<file path="src/rtl/clock_timekeeper.sv">
// Time-of-day core: h/m/s counting, three-button time setting and 7-segment scan/blink control.
// Optional build macro LEADING_ZERO_BLANK_EN blanks the tens digit of the high field below 10.
`timescale 1ns / 1ps

module clock_timekeeper #(
  parameter int unsigned TICK_DIV = 1000,
  parameter int unsigned SCAN_DIV = 16
) (
  input  logic        clock,
  input  logic        reset,
  input  logic        btn_mode,
  input  logic        btn_sel,
  input  logic        btn_inc,
  output logic [11:0] data_show,
  output logic [2:0]  byte_status,
  output logic [3:0]  segment_byte_control,
  output logic        sec_pulse,
  output logic        set_active
);

  localparam int unsigned PreW  = $clog2(TICK_DIV);
  localparam int unsigned ScanW = (SCAN_DIV > 1) ? $clog2(SCAN_DIV) : 1;
  localparam logic [PreW-1:0]  PreMax  = PreW'(TICK_DIV - 1);
  localparam logic [PreW-1:0]  PreHalf = PreW'(TICK_DIV / 2);
  localparam logic [ScanW-1:0] ScanMax = ScanW'(SCAN_DIV - 1);

  typedef enum logic [1:0] {StRun, StSetHour, StSetMin} state_e;

  state_e           state_q, state_d;
  logic             view_q, view_d;  // 0: HM, 1: MS
  logic [5:0]       hours_q, hours_d;
  logic [5:0]       minutes_q, minutes_d;
  logic [5:0]       seconds_q, seconds_d;
  logic [PreW-1:0]  presc_q, presc_d;
  logic [PreW-1:0]  blink_q, blink_d;
  logic [ScanW-1:0] scan_q, scan_d;
  logic [1:0]       digit_q, digit_d;
  logic             sec_pulse_q, sec_pulse_d;
  // Button bit order: [0] mode, [1] sel, [2] inc.
  logic [2:0]       s1_q, s1_d, s2_q, s2_d, s3_q, s3_d;

  logic [2:0] btn_edge;
  logic       mode_edge, sel_edge, inc_edge, tick, blink_off;

  always_comb begin
    s1_d = {btn_inc, btn_sel, btn_mode};
    s2_d = s1_q;
    s3_d = s2_q;
  end

  assign btn_edge  = s2_q & ~s3_q;
  assign mode_edge = btn_edge[0];
  assign sel_edge  = btn_edge[1];
  assign inc_edge  = btn_edge[2] & ~btn_edge[0];  // mode wins over a coincident inc
  assign tick      = (state_q == StRun) && (presc_q == PreMax);

  always_comb begin
    state_d     = state_q;
    view_d      = view_q;
    hours_d     = hours_q;
    minutes_d   = minutes_q;
    seconds_d   = seconds_q;
    presc_d     = presc_q;
    sec_pulse_d = 1'b0;

    if (state_q == StRun) begin
      presc_d = tick ? '0 : presc_q + 1'b1;
    end

    if (tick) begin
      sec_pulse_d = 1'b1;
      if (seconds_q == 6'd59) begin
        seconds_d = 6'd0;
        if (minutes_q == 6'd59) begin
          minutes_d = 6'd0;
          hours_d   = (hours_q == 6'd23) ? 6'd0 : hours_q + 6'd1;
        end else begin
          minutes_d = minutes_q + 6'd1;
        end
      end else begin
        seconds_d = seconds_q + 6'd1;
      end
    end

    unique case (state_q)
      StRun: begin
        if (mode_edge) begin
          state_d = StSetHour;
          presc_d = '0;
        end
      end
      StSetHour: begin
        if (mode_edge) begin
          state_d = StSetMin;
        end else if (inc_edge) begin
          hours_d = (hours_q == 6'd23) ? 6'd0 : hours_q + 6'd1;
        end
      end
      StSetMin: begin
        if (mode_edge) begin
          state_d   = StRun;
          seconds_d = 6'd0;
          presc_d   = '0;
        end else if (inc_edge) begin
          minutes_d = (minutes_q == 6'd59) ? 6'd0 : minutes_q + 6'd1;
        end
      end
      default: state_d = StRun;
    endcase

    if (sel_edge) begin
      view_d = ~view_q;
    end
  end

  // Blink phase restarts on every state change so each SET state opens visible.
  always_comb begin
    if (state_d != state_q) begin
      blink_d = '0;
    end else begin
      blink_d = (blink_q == PreMax) ? '0 : blink_q + 1'b1;
    end
    scan_d  = (scan_q == ScanMax) ? '0 : scan_q + 1'b1;
    digit_d = (scan_q == ScanMax) ? digit_q + 2'd1 : digit_q;
  end

  always_ff @(posedge clock or negedge reset) begin
    if (!reset) begin
      state_q     <= StRun;
      view_q      <= 1'b0;
      hours_q     <= 6'd0;
      minutes_q   <= 6'd0;
      seconds_q   <= 6'd0;
      presc_q     <= '0;
      blink_q     <= '0;
      scan_q      <= '0;
      digit_q     <= 2'd0;
      sec_pulse_q <= 1'b0;
      s1_q        <= 3'b000;
      s2_q        <= 3'b000;
      s3_q        <= 3'b000;
    end else begin
      state_q     <= state_d;
      view_q      <= view_d;
      hours_q     <= hours_d;
      minutes_q   <= minutes_d;
      seconds_q   <= seconds_d;
      presc_q     <= presc_d;
      blink_q     <= blink_d;
      scan_q      <= scan_d;
      digit_q     <= digit_d;
      sec_pulse_q <= sec_pulse_d;
      s1_q        <= s1_d;
      s2_q        <= s2_d;
      s3_q        <= s3_d;
    end
  end

  assign blink_off = (blink_q >= PreHalf);

  always_comb begin
    if ((state_q == StRun) && view_q) begin
      data_show = {minutes_q, seconds_q};
    end else begin
      data_show = {hours_q, minutes_q};
    end

    segment_byte_control = 4'b1111;
    if (blink_off && (state_q == StSetHour)) begin
      segment_byte_control[3:2] = 2'b00;
    end
    if (blink_off && (state_q == StSetMin)) begin
      segment_byte_control[1:0] = 2'b00;
    end
`ifdef LEADING_ZERO_BLANK_EN
    if (data_show[11:6] < 6'd10) begin
      segment_byte_control[3] = 1'b0;
    end
`endif
  end

  assign byte_status = {digit_q, 1'b0};
  assign sec_pulse   = sec_pulse_q;
  assign set_active  = (state_q != StRun);

endmodule
</file>
<file path="config.mk">
export PLATFORM = asap7
export DESIGN_NAME = clock_timekeeper
export DESIGN_NICKNAME = d
export VERILOG_FILES = /design/src/rtl/clock_timekeeper.sv
export SDC_FILE = /design/constraint.sdc
export NUM_CORES = 1
export LEC_CHECK = 0
export ABC_AREA = 1
export BUFFER_PORTS_ARGS = -buffer_cell BUFx2_ASAP7_75t_R
export CORE_ASPECT_RATIO = 1.75
export CORE_UTILIZATION = 55
export CORNER = TC
export CTS_CLUSTER_DIAMETER = 30
export CTS_CLUSTER_SIZE = 12
export DETAILED_ROUTE_END_ITERATION = 7
export PLACE_DENSITY = 0.78
export SYNTH_ARGS = -nofsm -noshare
export SYNTH_HDL_FRONTEND = slang
export SYNTH_SLANG_ARGS = --single-unit
</file>
<file path="constraint.sdc">
# times in ps, capacitances in fF
create_clock -name clock -period 250 [get_ports clock]
set_clock_uncertainty 5 [all_clocks]
set_input_delay 25 -clock clock [delete_from_list [all_inputs] [get_ports clock]]
set_output_delay 25 -clock clock [all_outputs]
set_load 0.5 [all_outputs]
</file>
==> results of run 1 <==
## what timing repair did
item / in CTS / in global routing
hold buffers: 11 / 0
setup endpoints to repair: 34 / 48
setup buffers: 12 / 7
cloned: 2 / 0
gates resized for setup: 35 / 16
hold endpoints to repair: 60 / 0
pin swaps: 16 / 16
## synth_stat cells, drive strengths merged
cell,n
XNOR2,1
TIELO,1
OR3,6
AOI21,14
OAI21,14
AOI211,1
AND2,13
TIEHI,1
DFFASRHQN,57
NAND2,36
NOR2,52
AND3,19
NOR3,5
INV,60
NAND3,9
OA21,5
XOR2,9
AND4,6
AO21,23
BUF,7
OA211,2
## flip-flops by register name, summed over array words and instances, names as in the netlist, 3 cells and up
| signal | flops |
|---|---|
| blink_q | 10 |
| s2_q | 3 |
| seconds_q | 6 |
| s3_q | 3 |
| minutes_q | 6 |
| s1_q | 3 |
| hours_q | 6 |
| presc_q | 10 |
| scan_q | 4 |
## per-layer routing
metal | vias up | GRT usage [%]
M3 | 135 | 21.9
M4 | 31 | 2.77
M2 | 1888 | 15.2
M5 | 0 | 4.36
M7 | - | 0
M1 | 1357 | -
M6 | 0 | 0
## layout by cell type, fill, tap and decap left out, types with 12 or more instances in the layout
| cell type | count |
|---|---|
| BUFx3 | 84 |
| DFFASRHQNx1 | 57 |
| TIEHIx1 | 57 |
| INVx1 | 51 |
| NOR2x1 | 44 |
| NAND2x1 | 32 |
| AO21x1 | 23 |
| BUFx2 | 21 |
| AND3x1 | 18 |
| AOI21x1 | 14 |
| OAI21x1 | 14 |
| AND2x2 | 12 |
## report_power, final
| group | switching [W] | leakage (nW) | internal, W |
|---|---|---|---|
| Sequential | 0.0000311 | 9.01 | 0.000252 |
| Clock | 0.000103 | 2.58 | 0.000139 |
| Combinational | 0.000238 | 43.8 | 0.000234 |
| Total | 0.000371 | 55.4 | 0.000625 |
## worst reg2reg max path: cells and delay by family, from the launching register on
kind                   cells  stage delay, ps
AND/OR/NAND/NOR            5             113
buffers and inverters      3              66
flip-flops                 1              67
## layout make-up
| type | count | area (um^2) | share of cell area, % |
|---|---|---|---|
| inverter | 60 | 2.86 | 4.37 |
| tie | 58 | 2.54 | 3.88 |
| clock buffer | 14 | 1.81 | 2.76 |
| tap | 90 | 2.62 | 4.01 |
| sequential | 57 | 21.6 | 33.0 |
| timing repair buffer | 115 | 10.6 | 16.2 |
| clock inverter | 2 | 0.175 | 0.267 |
| multi-input combinational | 215 | 23.3 | 35.5 |
## per-stage QoR
stage,hold slack [ps],utilization [%]
after floorplan,-1.16,-
after global placement,25.4,70.2
after detailed placement,25.5,70.2
after CTS,4.29,76.5
after global routing,2.58,77.9
final,4.14,77.9
## logic make-up after synthesis
| logic type | count (synthesis) | synth area share, % |
|---|---|---|
| AOI/OAI and AO/OA | 59 | 13.2 |
| xor gates and xnor gates | 10 | 3.41 |
| DFF | 57 | 45.9 |
| other | 2 | 0.186 |
| and+or+nand+nor | 146 | 30.3 |
| buffers and inverters | 67 | 6.94 |
## worst max-delay path by stage
stage,start,end,slack (ps),depth (start not counted)
after floorplan,state_q[0],seconds_q[5],-28,8
after global placement,state_q[0],presc_q[6],-9,7
after detailed placement,state_q[0],presc_q[6],-12,7
after CTS,state_q[1],data_show[0],-40,6
after global routing,state_q[1],data_show[0],-49,6
final,state_q[1],data_show[0],-39,6
==> reports/metrics.cfg, run 1 <==
[clock_tree]
cts_buffers=9
cts_tree=built
htreeDepth=3
clockBufferDepth=2
path_clk_slew_ps=21
cts_root_buf=BUFx4
cts.sinks=57
clk_latency_ps=61

[finish]
num_antenna_cells=0
syn_to_final_growth_pct=39.2
fill_cells=411
drive_gt1_share_pct=36.7
stdcell_area_um2=65.4
fin_cells=611
fin_nets=521

[detailed_routing]
drt_pass1_iterations=3
avgViaCountPerCell=5.58
route.m3.wl_um=525
m4_length_um=55
wl_per_cell_um=1.46
drt_iter0_markers=54
wl_m2_um=269
drc_errors=0
top_layer=M5
vias=3411
finalWirelength_um=890
ant_nets=0

[synth]
synth_area_leader_cell=DFFASRHQNx1
synth_top_area_share_pct=45.9
ys_ff_latch=57
synthesis.area_um2=47.0
synth_cell_types=28
synthTopCellsByArea=DFFASRHQNx1, NOR2x1, NAND2x1
synthCells=341
seq_area_frac_synth_pct=45.9
ys_warn_count=1
avgSynthCellArea_um2=0.138

[timing]
fmax_ghz=3.46
tightest_slew_ps=73.3
hold_viol=0
finalCritPeriodShare_pct=116
setup_violations=41
drv_slew=0
layout_setup_ws_ps=-39.0
maxSlewHeadroom_pct=77.1
rsz0062_at_grt=yes
period_minus_slack_ps=289
fin_setup_tns_ps=-771

[critical_path]
worstReg2RegEnd=seconds_q[2]
worst_path_largest_cell_delay_ps=65
critical_path.slowest_cell=DFFASRHQNx1
cp_data_required_time_ps=220
cp_cell_sequence=INVx2, OR3x2, BUFx6f, NAND2x2, OA21x2, BUFx3
rr_startpoint=state_q[0]
reg2reg_slack_ps=-19
crit_family=flip-flops
reg2reg_depth=8
path_buf_inv=3
critPathKind=reg2out
endpoint_kind=output pin
cp.arrival_ps=259
cp_max_fo=6
start_kind=flop

[die]
core_area_um2=84.0
die_w_um=8.99
io_pins=26
rows=45
die-area_um2=128
die_h_um=14.2
initial_core_util_pct=56.0

[placed_design]
place_ws_ps=-12.0
portBuffers=24
gp_congestion=0.571
placed_area_um2=59.0
hpwl_um=643
dp_cells=565

[worst_hold_path]
worstHoldPathType=in2async

[power_and_ir_drop]
cellLeakagePower_nw=55.4
p_total_w=0.000996
max-vdd-ir-drop_v=0.00435
powerDensity_mw_per_mm2=15200

[status]
violations=setup timing
outcome=finished, violations left

[global_routing]
grt_pass1_wl_um=1460
grt_use_total_pct=9.18
grt-ovfl-total=0
grt_max_degree=58
grt_pass1_vias=3451

[job]
drv_cap=0

Power figures use the tool's default switching activity.
==> run 2, diff against run 1 <==
--- a/config.mk
+++ b/config.mk
@@ -8,12 +8,12 @@
 export ABC_AREA = 1
 export BUFFER_PORTS_ARGS = -buffer_cell BUFx2_ASAP7_75t_R
 export CORE_ASPECT_RATIO = 1.75
-export CORE_UTILIZATION = 55
+export CORE_UTILIZATION = 37
 export CORNER = TC
 export CTS_CLUSTER_DIAMETER = 30
 export CTS_CLUSTER_SIZE = 12
 export DETAILED_ROUTE_END_ITERATION = 7
-export PLACE_DENSITY = 0.78
+export PLACE_DENSITY = 0.57
 export SYNTH_ARGS = -nofsm -noshare
 export SYNTH_HDL_FRONTEND = slang
 export SYNTH_SLANG_ARGS = --single-unit
==> constraint.sdc (replaced) <==
# times in ps, capacitances in fF
create_clock -name clock -period 250 [get_ports clock]
set_clock_uncertainty 5 [all_clocks]
set_input_delay 37.5 -clock clock [delete_from_list [all_inputs] [get_ports clock]]
set_output_delay 37.5 -clock clock [all_outputs]
set_load 0.5 [all_outputs]
==> run 2 against run 1 <==
The flow still finishes with violations (setup timing). Combinational power decreased by 3%. Cell area decreased by 0.45%. Worst hold slack improved by 2.0 ps. Die area increased by 39%. Largest power group unchanged.
==> reports/metrics.cfg, run 2 (synthesized netlist as in run 1, its figures left out) <==
[status]
outcome=finished, violations left
violations=setup timing

[placed_design]
hpwl_um=684
portBuffers=24
gp_congestion=0.545

[finish]
syn_to_final_growth_pct=38.5
final_common_cell=BUFx3
final_cell_mix=BUFx3, DFFASRHQNx1, TIEHIx1, INVx1, NOR2x1
fin_nets=522
drive_gt1_share_pct=36.0
reg_top3=blink_q x10, presc_q x10
fill_cells=707
num_antenna_cells=0

[global_routing]
grt_pass1_wl_um=1510
grt_use_total_pct=6.72
grt_pass1_vias=3334
grt_max_degree=20
grt-ovfl-total=0

[timing]
drv_slew=0
rsz0062_at_grt=yes
fin_setup_tns_ps=-891
fmax_ghz=3.31
maxSlewHeadroom_pct=75.1
period_minus_slack_ps=302
hold_viol=0
layout_setup_ws_ps=-51.9
tightest_slew_ps=79.6
setup_violations=39
finalCritPeriodShare_pct=121

[power_and_ir_drop]
max-vdd-ir-drop_v=0.00443
cellLeakagePower_nw=53.7
p_total_w=0.000934
powerDensity_mw_per_mm2=14300

[die]
core_area_um2=124
io_pins=26
die_h_um=16.9
rows=54
die_w_um=10.5
die-area_um2=178
initial_core_util_pct=38.1

[critical_path]
start_kind=flop
critPathKind=reg2out
crit_family=flip-flops
cp_max_fo=6
endpoint_kind=output pin
path_buf_inv=3
cp_data_required_time_ps=208
worst_path_largest_cell_delay_ps=65
cp_cell_sequence=INVx2, OR3x2, BUFx6f, NAND2x2, OA21x2, BUFx3
cp.arrival_ps=259
critical_path.slowest_cell=DFFASRHQNx1

[clock_tree]
cts_root_buf=BUFx4
clockBufferDepth=2
cts_buffers=9
cts.sinks=57
htreeDepth=3
path_clk_slew_ps=21
clk_latency_ps=63
cts_tree=built

[detailed_routing]
finalWirelength_um=903
vias=3322
drc_errors=0
avgViaCountPerCell=5.27
drt_iter0_markers=55
wl_per_cell_um=1.43
ant_nets=0
drt_pass1_iterations=3

[worst_hold_path]
worstHoldPathType=in2async

[job]
drv_cap=0

run 2: changes by cell type in the layout (fill, tap and decap cells not counted), sizes merged:
cell | before | now
INV | 62 | 66
BUF | 129 | 126
run 2: final timing paths:
check	start	endpoint	slack, ps	depth (start not counted)
worst max register to register	state_q[0]	presc_q[6]	-12	8
worst min register to register	s1_q[2]	s2_q[2]	41	1
worst min-delay path	reset	minutes_q[4]	6	3
max in group asynchronous	reset	s3_q[0]	164	4
worst max-delay path	state_q[0]	data_show[0]	-52	6
min in group clock	btn_sel	s1_q[1]	18	4
run 2: layer usage:
metal	track usage, %	vias up	routed length [um]
M5	2.46	0	24
M3	16.1	70	544
M2	11.6	1870	295
M4	2.14	23	38
M6	0	0	0
M1	-	1359	-
M7	0	-	0
run 2: metrics by stage:
stage,hold WS [ps],util [%],std cells,setup slack (ps),area (um^2)
6_report,6.15,52.7,630,-51.9,65.2
5_1_grt,4.51,52.7,630,-62.1,65.2
4_1_cts,0.599,52.0,623,-53.7,64.2
3_5_place_dp,38.0,48.4,586,-15.8,59.8
3_3_place_gp,37.9,48.4,586,-12.7,59.8
2_1_floorplan,11.3,-,397,-31.6,49.6
run 2: repair_timing:
action | 4_1_cts | 5_1_grt
pin swaps | 17 | 16
hold endpoints to repair | 23 | 2
resized for setup | 27 | 8
gates cloned | 2 | 0
hold buffers | 10 | 2
setup endpoints to repair | 42 | 46
setup buffers | 9 | 5
run 2: cell type report:
cell class	instances	area, um^2	area share (%)
clock inverters	6	0.525	0.806
repair buffers	116	10.4	16.0
multi-input cells	215	23.1	35.4
inverters	60	2.83	4.34
flip-flops and latches	57	21.6	33.2
well taps	108	3.15	4.83
tie cells	58	2.54	3.89
clock buffers	10	0.991	1.52
run 2: power by group:
group | switching [W] | internal, W | leakage [nW]
combinational | 0.000232 | 0.000228 | 43.0
clock | 0.000112 | 0.0000803 | 1.76
sequential | 0.0000298 | 0.000251 | 9.01
total | 0.000374 | 0.000560 | 53.7
run 2: worst reg2reg max path, stage delays in order, from the launching register on:
cell         delay, ps
DFFASRHQNx1         67
BUFx3               29
NAND2x2             20
INVx6               11
NAND3x2             19
NOR2x2              25
NOR2x2              20
BUFx6f              21
OA211x2             26
